## config.mk

```make
export PLATFORM = asap7
export DESIGN_NAME = lc3_mem_ctrl
export DESIGN_NICKNAME = d
export VERILOG_FILES = /design/src/rtl/lc3_mem_pkg.sv /design/src/rtl/rr_arbiter2.sv /design/src/rtl/lc3_mem_ctrl.sv
export SDC_FILE = /design/constraint.sdc
export NUM_CORES = 1
export LEC_CHECK = 0
export BUFFER_PORTS_ARGS = -buffer_cell BUFx4_ASAP7_75t_R
export CAP_MARGIN = 20
export CELL_PAD_IN_SITES_DETAIL_PLACEMENT = 0
export CELL_PAD_IN_SITES_GLOBAL_PLACEMENT = 1
export CORE_MARGIN = 1.5
export CORE_UTILIZATION = 40
export CORNER = BC
export DETAILED_ROUTE_END_ITERATION = 6
export HOLD_SLACK_MARGIN = 2.0
export PLACE_DENSITY = 0.95
export SYNTH_ARGS = -nofsm -noshare
export SYNTH_HDL_FRONTEND = slang
export SYNTH_SLANG_ARGS = --single-unit
```

## constraint.sdc

```tcl
# times in ps, capacitances in fF
create_clock -name CLK -period 320 [get_ports CLK]
set_input_delay 48 -clock CLK [delete_from_list [all_inputs] [get_ports CLK]]
set_output_delay 48 -clock CLK [all_outputs]
set_load 5 [all_outputs]
```

## src/rtl/lc3_mem_pkg.sv

```systemverilog
`default_nettype none
// ============================================================================
//  Module      : lc3_mem_pkg
//  Description : Shared encodings for the LC-3 data-memory sequencer:
//                execute-op codes and the sequencer state type.
//  Revision    : 1.0  initial release
// ============================================================================
package lc3_mem_pkg;

    // Execute-unit operation codes. Bit 1 marks the indirect (two-pass)
    // forms, bit 0 marks stores.
    localparam logic [1:0] OP_LD  = 2'b00;
    localparam logic [1:0] OP_ST  = 2'b01;
    localparam logic [1:0] OP_LDI = 2'b10;
    localparam logic [1:0] OP_STI = 2'b11;

    // Requester indices used by the arbiter request/grant vectors.
    localparam int C_REQ_EX = 0;
    localparam int C_REQ_IF = 1;

    // Sequencer states with a fixed 3-bit encoding.
    typedef enum logic [2:0] {
        ST_IDLE = 3'd0,
        ST_LOAD = 3'd1,
        ST_ACC  = 3'd2,
        ST_RD   = 3'd3,
        ST_DONE = 3'd4
    } state_t;

endpackage : lc3_mem_pkg
`default_nettype wire

```

## src/rtl/rr_arbiter2.sv

```systemverilog
`default_nettype none
// ============================================================================
//  Module      : rr_arbiter2
//  Description : Two-way round-robin arbiter. Grants are combinational and
//                only issued while i_gnt_en is high; the last-grant pointer
//                advances on every issued grant. After reset requester 0
//                has priority.
//  Revision    : 1.0  initial release
// ============================================================================
module rr_arbiter2 (
    input  logic       CLK,
    input  logic       RST,
    input  logic [1:0] i_req,
    input  logic       i_gnt_en,
    output logic [1:0] o_gnt
);

    // Index of the requester granted most recently.
    logic r_last;

    // Grant decode: a lone requester always wins; on contention the one
    // not granted last wins.
    always_comb begin
        o_gnt = 2'b00;
        if (i_gnt_en) begin
            if (i_req == 2'b11) begin
                o_gnt = r_last ? 2'b01 : 2'b10;
            end else begin
                o_gnt = i_req;
            end
        end
    end

    // Pointer update; reset value 1 makes requester 0 the first winner.
    always_ff @(posedge CLK) begin
        if (RST) begin
            r_last <= 1'b1;
        end else if (|o_gnt) begin
            r_last <= o_gnt[1];
        end
    end

endmodule : rr_arbiter2
`default_nettype wire

```

## src/rtl/lc3_mem_ctrl.sv

```systemverilog
`default_nettype none
// ============================================================================
//  Module      : lc3_mem_ctrl
//  Description : Sequencer/arbiter for the LC-3 data-memory path. Shares the
//                MAR + synchronous DRAM between the fetch and execute units,
//                drives MAR_LE / MAR_CONTROL / WE / Y_OUT, and performs the
//                two-pass indirect accesses (LDI/STI) by reloading MAR from
//                the DRAM output.
//  Revision    : 1.0  initial release
// ============================================================================
module lc3_mem_ctrl
    import lc3_mem_pkg::*;
#(
    parameter int DATA_W = 16
) (
    input  logic              CLK,
    input  logic              RST,
    input  logic              IF_REQ,
    input  logic [DATA_W-1:0] IF_ADDR,
    output logic              IF_ACK,
    input  logic              EX_REQ,
    input  logic [1:0]        EX_OP,
    input  logic [DATA_W-1:0] EX_ADDR,
    input  logic [DATA_W-1:0] EX_WDATA,
    output logic              EX_ACK,
    output logic [DATA_W-1:0] RDATA,
    input  logic [DATA_W-1:0] MEM_Q,
    output logic              MAR_LE,
    output logic              MAR_CONTROL,
    output logic [DATA_W-1:0] Y_OUT,
    output logic [DATA_W-1:0] WR_DATA,
    output logic              WE,
    output logic              BUSY
);

    state_t            r_state;
    state_t            w_state_nxt;
    logic              r_ind;       // first (pointer) pass of LDI/STI pending
    logic              w_ind_nxt;
    logic [1:0]        r_op;        // latched operation (fetch is always LD)
    logic              r_src_if;    // granted requester: 1 = fetch, 0 = execute
    logic [DATA_W-1:0] r_addr;
    logic [DATA_W-1:0] r_wdata;
    logic [DATA_W-1:0] r_rdata;
    logic [1:0]        w_gnt;
    logic              w_gnt_en;
    logic              w_gnt_if;
    logic              w_granted;

    // Requests are only arbitrated while the sequencer is idle.
    assign w_gnt_en  = (r_state == ST_IDLE);
    assign w_gnt_if  = w_gnt[C_REQ_IF];
    assign w_granted = |w_gnt;

    rr_arbiter2 u_arb (
        .CLK      (CLK),
        .RST      (RST),
        .i_req    ({IF_REQ, EX_REQ}),
        .i_gnt_en (w_gnt_en),
        .o_gnt    (w_gnt)
    );

    // State and indirect-phase registers.
    always_ff @(posedge CLK) begin
        if (RST) begin
            r_state <= ST_IDLE;
            r_ind   <= 1'b0;
        end else begin
            r_state <= w_state_nxt;
            r_ind   <= w_ind_nxt;
        end
    end

    // Capture the granted requester's fields; they stay put until the next
    // grant so a requester dropping REQ mid-access does not disturb it.
    always_ff @(posedge CLK) begin
        if (RST) begin
            r_src_if <= 1'b0;
            r_op     <= OP_LD;
            r_addr   <= '0;
            r_wdata  <= '0;
        end else if (w_granted) begin
            r_src_if <= w_gnt_if;
            r_op     <= w_gnt_if ? OP_LD : EX_OP;
            r_addr   <= w_gnt_if ? IF_ADDR : EX_ADDR;
            r_wdata  <= w_gnt_if ? '0 : EX_WDATA;
        end
    end

    // Read result register: loads at the end of the final RD of a read op.
    always_ff @(posedge CLK) begin
        if (RST) begin
            r_rdata <= '0;
        end else if ((r_state == ST_RD) && !r_ind && !r_op[0]) begin
            r_rdata <= MEM_Q;
        end
    end

    // Next-state and per-state control decode.
    always_comb begin
        w_state_nxt = r_state;
        w_ind_nxt   = r_ind;
        MAR_LE      = 1'b0;
        MAR_CONTROL = 1'b0;
        WE          = 1'b0;
        IF_ACK      = 1'b0;
        EX_ACK      = 1'b0;
        case (r_state)
            ST_IDLE: begin
                if (w_granted) begin
                    w_ind_nxt   = w_gnt_if ? 1'b0 : EX_OP[1];
                    w_state_nxt = ST_LOAD;
                end
            end
            ST_LOAD: begin
                MAR_LE      = 1'b1;
                w_state_nxt = ST_ACC;
            end
            ST_ACC: begin
                // STI writes only on its second pass, to the pointer address.
                WE          = (r_op == OP_ST) || ((r_op == OP_STI) && !r_ind);
                w_state_nxt = ST_RD;
            end
            ST_RD: begin
                if (r_ind) begin
                    MAR_LE      = 1'b1;
                    MAR_CONTROL = 1'b1;
                    w_ind_nxt   = 1'b0;
                    w_state_nxt = ST_ACC;
                end else begin
                    w_state_nxt = ST_DONE;
                end
            end
            ST_DONE: begin
                IF_ACK      = r_src_if;
                EX_ACK      = !r_src_if;
                w_state_nxt = ST_IDLE;
            end
            default: begin
                w_state_nxt = ST_IDLE;
            end
        endcase
    end

    assign BUSY    = (r_state != ST_IDLE);
    assign Y_OUT   = (r_state == ST_IDLE) ? '0 : r_addr;
    assign WR_DATA = (r_state == ST_IDLE) ? '0 : r_wdata;
    assign RDATA   = r_rdata;

endmodule : lc3_mem_ctrl
`default_nettype wire

```

# [Word-level counts from Yosys, hierarchy flattened]
# Cells that the tools add are included.
[totals] out_inout_bits=54 inputBits=70 register_bits=56
[op_classes] muxes=20 n_reduce_logical=12 eq_ne=8
[ops] op="$mux 16" n=4
[ops] op="$pmux 3 s4" n=1
[ops] op="$mux 2" n=4
[ops] op="$mux 1" n=7
[ops] op="$eq 3x2->1 const B" n=2
[ops] op="$mux 3" n=2
[ops] op="$eq 2x2->1 const B" n=2
[ops] op="$pmux 1 s2" n=2
[ops] op="$eq 3x1->1 const B" n=1
[ops] op="$eq 3x3->1 const B" n=1
[ops] op="$logic_and 1x1->1" n=3
[ops] op="$logic_not 1->1" n=3
[ops] op="$logic_not 3->1" n=1
[ops] op="$reduce_bool 3->1" n=1
[ops] op="$eq 2x1->1 const B" n=1
[ops] op="$ne 2x2->1 const B" n=1
[ops] op="$reduce_and 2->1" n=1
[ops] op="$reduce_bool 2->1" n=1
[ops] op="$reduce_or 2->1" n=1
[ops] op="$logic_or 1x1->1" n=1

# [Longest topological paths before layout]
# Gate-level depths: netlist of run 1.
[logic_depth] ltp_word=6 mapped_depth=7

# [Hierarchy]
# A second synthesis of run 1 with hierarchy kept.
[hier_totals] cells_unflattened=324 area_unflattened_um2=41.247
[by_module_without_submodules] module="lc3_mem_ctrl" area_per_inst_um2=40.212 n_inst=1 cells_each=315
[by_module_without_submodules] module="rr_arbiter2" area_per_inst_um2=1.035 n_inst=1 cells_each=9

# [Worst setup path after synthesis of run 1]
# Ideal clock, no wire load.
[synth_timing] path_kind="register to output" start="reg r_state[0]" end="out WR_DATA[0]" stages_incl_launch_ff=5 t_required_ps=272.0 arrival_ps=139.0 path_buffers=2 path_slack_ps=133.0 path_cell_list="DFFHQNx1 AND3x1 BUFx6f BUFx2 NOR2x1"
[synth_via] elab_chain_cells=2
[synth_rtl] item="start, declared" line_no="lc3_mem_ctrl.sv:36" rtl="state_t r_state;"
[synth_rtl] item="start signal, assigned" line_no="lc3_mem_ctrl.sv:69" rtl="r_state <= w_state_nxt;"
[synth_rtl] item="$logic_not 3->1" line_no="lc3_mem_ctrl.sv:147" rtl="assign WR_DATA = (r_state == ST_IDLE) ? '0 : r_wdata;"
[synth_rtl] item="$mux 16" line_no="lc3_mem_ctrl.sv:147"
[synth_rtl] item="end, declared" line_no="lc3_mem_ctrl.sv:31" rtl="output logic [DATA_W-1:0] WR_DATA,"
# No other way between the ends.

# [Final worst setup path of run 1]
# Ends and elaborated chain as after synthesis.

==> key figures, run 1 <==
Pwr
  – Int Pwr: 468 uW
  – Clock share of power: 23.3%
  – Worst VDD drop: 4910 uV
  – Logic pwr share: 30.9%
  – P_sw: 219 uW
  – Part of the power in registers: 45.8%
  – Tot Pwr: 687 uW
  – PwrDens: 12,300 nW/um^2
  – Switch share: 31.8%
  – Leakage: 33.6 nW

Clock tree
  – Inserted Clock Buffers: 5
  – Hold bufs inserted after CTS: 0
  – CTS H-Tree Depth: 2
  – Clock latency on the worst-skew pair: 44 ps
  – Clock root buffer: BUFx2
  – Post-CTS setup buffers: 0
  – Clk sinks: 56
  – CTS-repair resized insts: 0
  – CTS tree: built
  – Clock transition at the registers of the reported paths: 40 ps
  – Longest Clk Path Bufs: 2

GRT
  – Grt ovf: 0
  – Global-route wire length before repair: 1.49 mm
  – GR Util All Layers: 6.41%
  – Largest net degree at the start of global routing: 37
  – Vias in the first global route: 3,200

Setup path
  – Crit-path cells: AND3x2 -> BUFx3 -> NOR2x1 -> BUFx4
  – Worst endpoint data arrival time: 237 ps
  – Worst setup EP type: output pin
  – Slowest-stage cell, CP: AND3x2
  – Critical path class: reg -> out
  – Critical Path Source Type: flop
  – Critical Path Max Stage Delay: 58 ps
  – Worst Path Required: 272 ps
  – CP max FO: 21

Detailed routing
  – DRC: 0
  – Antenna Nets Post-Route: 0
  – Vias: 3,251
  – Routed wire length: 930 um
  – Avg WL per Cell: 1.74 um
  – M3 routed WL: 403 um
  – M4 wire len: 93 um
  – DR top layer: M5
  – Post-DR vias/cell: 6.08
  – DR iter-0 viols: 65
  – WL M2: 358 um
  – Drt pass-1 iters: 3

Placed design
  – Final GP Congestion: 0.520
  – Port bufs: 123
  – Post-Place Cells: 527
  – Hpwl dp: 720 um
  – Pre-CTS WS: 92.6 ps
  – Placed Instance Area: 54.9 sq um

Synthesis
  – Synth warnings: 1
  – Compound-gate portion of the synthesized area: 26.2%
  – Cell area after synthesis: 42.0 sq um
  – Synthesized area per cell: 0.119 sq um
  – Simple-gate area share of the yosys netlist: 21.2%
  – Post-synthesis sequential element count: 56
  – Xor/xnor share of the synthesized area: 0%
  – Seq/Total Area, Yosys: 38.9%
  – Adder and majority gate portion of the synthesized area: 0%
  – Largest family of logic cells by synthesized area: compound AO/OA/AOI/OAI gates
  – Synth Instances: 354
  – Post-Syn Nets: 424
  – Distinct cells, synth: 18

Floorplanning
  – # rows: 37
  – Die height: 13.2 um
  – Core Region: 102 sq um
  – # IOs: 124
  – Starting Density: 41.2%
  – Die Wd: 13.2 um
  – Die Footprint: 175 sq um

Finish
  – Final Util: 54.8%
  – Antenna fix cells: 0
  – Post-layout instance area: 55.9 sq um
  – Layout area overhead: 33.1%
  – Final nets: 530
  – Share of cells above drive strength 1: 38.8%
  – Fin cells: 535

STA
  – Fin crit share: 89.2%
  – Worst rel slew slack: 53.9%
  – Hold slack: 25.2 ps
  – Fin crit period: 285 ps
  – Worst-Margin Slew: 148 ps
  – Final hold vios: 0
  – Fin Setup TNS: 0 ps
  – Final setup vio count: 0
  – RSZ-0062 raised after global routing: false
  – Final clock skew: 3.91 ps
  – Max-slew violation count: 0
  – Fin worst setup slack: 34.7 ps
  – Max Fclk: 3500 MHz

Job
  – Maxcap violations: 0

Min path
  – Worst min path class: in -> reg

Status
  – Outcome: complete, no violations
-- final cells by class --
type | instances | area, sq um
clock buffers | 6 | 0.802
flip-flops and latches | 56 | 16.3
multi-input cells | 192 | 19.9
fillers | 563 | 46.1
well taps | 74 | 2.16
clock inverters | 2 | 0.190
repair buffers | 129 | 13.1
inverters | 76 | 3.32
-- power by group through the flow --
| stage | clock, mW | sequential, mW | combinational [mW] |
|---|---|---|---|
| 6_report | 0.160 | 0.315 | 0.212 |
| 2_1_floorplan | 0 | 0.323 | 0.153 |
| 3_5_place_dp | 0 | 0.325 | 0.213 |
| 3_3_place_gp | 0 | 0.324 | 0.212 |
| 4_1_cts | 0.163 | 0.315 | 0.214 |
| 5_1_grt | 0.172 | 0.317 | 0.222 |
-- path summary, 6_finish.rpt --
check | start | end | slack, ps | cells past startpoint
max | r_state[0] | WR_DATA[0] | 35 | 4
min | MEM_Q[6] | RDATA[6] | 25 | 2
max reg2reg | r_state[1] | r_addr[0] | 89 | 5
min reg2reg | r_ind | r_state[2] | 44 | 1
-- metal layers --
metal	GRT usage, %	vias to the layer above
M4	3.41	66
M1	-	1359
M3	11.5	190
M7	0	-
M2	13.5	1636
M5	3.25	0
M6	0	0
-- sequential cells by signal (all words and copies together) (netlist names) --
| register | cells |
|---|---|
| r_op | 2 |
| r_addr | 16 |
| r_src_if | 1 |
| u_arb.r_last | 1 |
| r_state | 3 |
| RDATA | 16 |
| r_wdata | 16 |
| r_ind | 1 |
-- critical path, delay by kind of cell, from the launching register on --
kind / cells / cell delay (ps)
buffers and inverters: 2 / 56
AND/OR/NAND/NOR: 2 / 67
flip-flops: 1 / 57
-- kinds of logic (layout without fill, tap and decap cells) --
group                  Yosys count  after routing
flip-flops                      56             56
AO/OA/AOI/OAI                   91             91
buffers and inverters          106            213
AND/OR/NAND/NOR                101            101
-- placed cells by master (no fill, tap or decap), types with 3 or more instances in the layout --
| master | instances |
|---|---|
| BUFx4 | 123 |
| BUFx2 | 5 |
| AND4x1 | 3 |
| DFFHQNx1 | 56 |
| OA211x2 | 19 |
| OR3x1 | 21 |
| BUFx3 | 5 |
| INVx1 | 76 |
| OR2x2 | 18 |
| NOR2x1 | 34 |
| AOI21x1 | 18 |
| AO21x1 | 19 |
| AO32x1 | 16 |
| AOI211x1 | 17 |
| NAND2x1 | 19 |
-- synthesized netlist by cell type --
| master | n | area (sq um) |
|---|---|---|
| OR3x1 | 21 | 1.84 |
| OA211x2 | 19 | 2.22 |
| AND3x1 | 3 | 0.262 |
| DFFHQNx1 | 56 | 16.3 |
| AO21x1 | 19 | 1.66 |
| BUFx6f | 3 | 0.437 |
| OR2x2 | 18 | 1.57 |
| OA21x2 | 2 | 0.204 |
| AND2x2 | 2 | 0.175 |
| OR5x1 | 1 | 0.117 |
| AOI211x1 | 17 | 2.97 |
| AND4x1 | 3 | 0.306 |
| INVx1 | 76 | 3.32 |
| AO32x1 | 16 | 1.87 |
| NOR2x1 | 34 | 2.97 |
| BUFx2 | 27 | 1.97 |
| AOI21x1 | 18 | 2.10 |
| NAND2x1 | 19 | 1.66 |
Note: power is estimated with default switching activity, not from simulation.
==> run 2: changes to the inputs <==
--- a/config.mk
+++ b/config.mk
@@ -12,8 +12,10 @@
 export CORE_MARGIN = 1.5
 export CORE_UTILIZATION = 40
 export CORNER = BC
+export CTS_CLUSTER_DIAMETER = 5
 export DETAILED_ROUTE_END_ITERATION = 6
 export HOLD_SLACK_MARGIN = 2.0
+export MAX_ROUTING_LAYER = M5
 export PLACE_DENSITY = 0.95
 export SYNTH_ARGS = -nofsm -noshare
 export SYNTH_HDL_FRONTEND = slang
==> key figures, run 2 (synthesis gave the netlist of run 1 again) <==
STA
  – Final setup vio count: 0 (unchanged)
  – Fin crit period: 285 ps (-0.728 ps)
  – Max Fclk: 3510 MHz (+0.26%)
  – RSZ-0062 raised after global routing: false
  – Fin Setup TNS: 0 ps (unchanged)
  – Max-slew violation count: 0 (unchanged)
  – Final hold vios: 0 (unchanged)
  – Fin crit share: 88.9% (-0.23 points)
  – Worst-Margin Slew: 152 ps (+3.98 ps)
  – Final clock skew: 4.49 ps (+0.573 ps)
  – Worst rel slew slack: 52.6% (-1.2 points)

Pwr
  – Logic pwr share: 30.3% (-0.6 points)
  – PwrDens: 12,500 nW/um^2 (+2.0%)
  – Part of the power in registers: 44.8% (-1.0 points)
  – Leakage: 33.7 nW (+0.39%)
  – Int Pwr: 486 uW (+3.8%)
  – P_sw: 216 uW (-1.4%)
  – Switch share: 30.7% (-1.1 points)
  – Worst VDD drop: 5080 uV (+3.5%)
  – Clock share of power: 24.9% (+1.6 points)

Detailed routing
  – DR iter-0 viols: 70 (+7.7%)
  – Routed wire length: 942 um (+1.3%)
  – Avg WL per Cell: 1.76 um (+1.3%)
  – DRC: 0 (unchanged)
  – Antenna Nets Post-Route: 0 (unchanged)
  – Vias: 3,276 (+0.77%)
  – Post-DR vias/cell: 6.12 (+0.77%)
  – WL M2: 383 um (+7.0%)
  – Drt pass-1 iters: 4 (+1)
  – M3 routed WL: 396 um (-1.7%)
  – M4 wire len: 81 um (-13%)

Setup path
  – Critical Path Source Type: flop
  – Setup crit start: r_state[0]
  – Worst R2R Path Depth: 5 (unchanged)
  – Worst reg2reg startpoint: r_state[0]
  – CP max FO: 21 (unchanged)
  – Worst endpoint data arrival time: 237 ps (about the same)
  – Reg2Reg Setup Slack: 89 ps (about the same)
  – Critical path class: reg -> out
  – Reg2reg end: r_addr[2]
  – Worst Path Required: 272 ps (about the same)
  – Worst setup EP type: output pin

Placed design
  – Hpwl dp: 727 um (+1.0%)
  – Final GP Congestion: 0.534 (+2.7%)
  – Port bufs: 123 (unchanged)

Clock tree
  – Hold bufs inserted after CTS: 0 (unchanged)
  – Inserted Clock Buffers: 5 (unchanged)
  – Longest Clk Path Bufs: 2 (unchanged)
  – Clock transition at the registers of the reported paths: 40 ps (about the same)
  – Post-CTS setup buffers: 0 (unchanged)
  – CTS tree: built
  – CTS-repair resized insts: 0 (unchanged)
  – Clk sinks: 56 (unchanged)
  – Clock root buffer: BUFx2
  – CTS H-Tree Depth: 2 (unchanged)
  – Clock latency on the worst-skew pair: 44 ps (about the same)

Finish
  – Commonest cells after routing, fill and taps aside: BUFx4, INVx1, DFFHQNx1
  – Fillers: 569 (+1.1%)
  – Layout area overhead: 33.4%
  – Share of cells above drive strength 1: 38.8% (unchanged)
  – Commonest non-fill, non-tap cell in the layout: BUFx4
  – Final nets: 530 (unchanged)
  – Antenna fix cells: 0 (unchanged)
  – Final Util: 54.9% (+0.11 points)

Status
  – Outcome: complete, no violations

GRT
  – GR Util All Layers: 8.26% (+1.8 points)
  – Largest net degree at the start of global routing: 37 (unchanged)
  – Vias in the first global route: 3,212 (+0.38%)
  – Grt ovf: 0 (unchanged)
  – Global-route wire length before repair: 1.49 mm (-0.54%)

Job
  – Maxcap violations: 0 (unchanged)

Floorplanning
  – Core Region: 102 sq um (unchanged)
  – Die Wd: 13.2 um (unchanged)
  – # IOs: 124 (unchanged)
  – Die Footprint: 175 sq um (unchanged)
  – Starting Density: 41.2% (unchanged)
  – # rows: 37 (unchanged)
  – Die height: 13.2 um (unchanged)

Min path
  – Min-Delay Path Depth: 2 (unchanged)
  – Hold Crit Start: MEM_Q[10]
  – Hold Crit Endpoint: RDATA[10]
  – Worst min path class: in -> reg
==> run 2: changes by cell type in the layout (fill, tap and decap cells not counted) <==
cell / previous run / this run
INVx6: 1 / 0
BUFx12: 0 / 1
==> run 2: critical path, stage by stage (launching register included) <==
cell      delay, ps
DFFHQNx1         57
AND3x2           57
BUFx3            33
NOR2x1           10
BUFx4            23
==> run 2: worst max path at each step <==
stage	to	slack, ps	cells after the start
2_1_floorplan	WR_DATA[0]	133	4
3_3_place_gp	WR_DATA[0]	95	4
3_5_place_dp	WR_DATA[0]	93	4
4_1_cts	WR_DATA[4]	40	4
5_1_grt	WR_DATA[4]	28	4
6_report	WR_DATA[0]	35	4
==> run 2: layout make-up <==
class / count / area, sq um / area share, %
Multi-Input combinational cell: 192 / 19.9 / 35.6
Sequential cell: 56 / 16.3 / 29.2
Timing Repair Buffer: 129 / 13.1 / 23.5
Inverter: 76 / 3.32 / 5.94
Tap cell: 74 / 2.16 / 3.85
Clock buffer: 7 / 1.04 / 1.85
Clock inverter: 1 / 0.0729 / 0.130
==> run 2: power by group through the flow <==
stage / sequential [mW] / combinational, mW / clock, mW
after CTS: 0.315 / 0.214 / 0.177
final: 0.315 / 0.212 / 0.175
after global routing: 0.316 / 0.222 / 0.184
after floorplan: 0.323 / 0.153 / 0
after detailed placement: 0.325 / 0.213 / 0
after global placement: 0.324 / 0.212 / 0
==> run 2: per-layer routing <==
| metal | vias up | track usage (%) | share of wire [%] |
|---|---|---|---|
| M7 | - | - | 0 |
| M6 | 0 | - | 0 |
| M5 | 0 | 3.50 | 8.5 |
| M4 | 64 | 2.88 | 8.6 |
| M3 | 193 | 11.0 | 42 |
| M2 | 1660 | 14.1 | 41 |
| M1 | 1359 | - | - |
==> run 2: stage by stage <==
stage               instance area, sq um  instances  hold WS, ps  power (mW)  worst slack [ps]
CTS                                 56.0        535         24.8       0.705              39.9
detailed placement                  54.9        527         42.2       0.538              92.6
global route                        56.0        535         21.8       0.723              27.6
floorplan                           42.0        354         40.2       0.476               133
global placement                    54.9        527         42.4       0.536              95.3
finish                              56.0        535         24.2       0.702              35.4
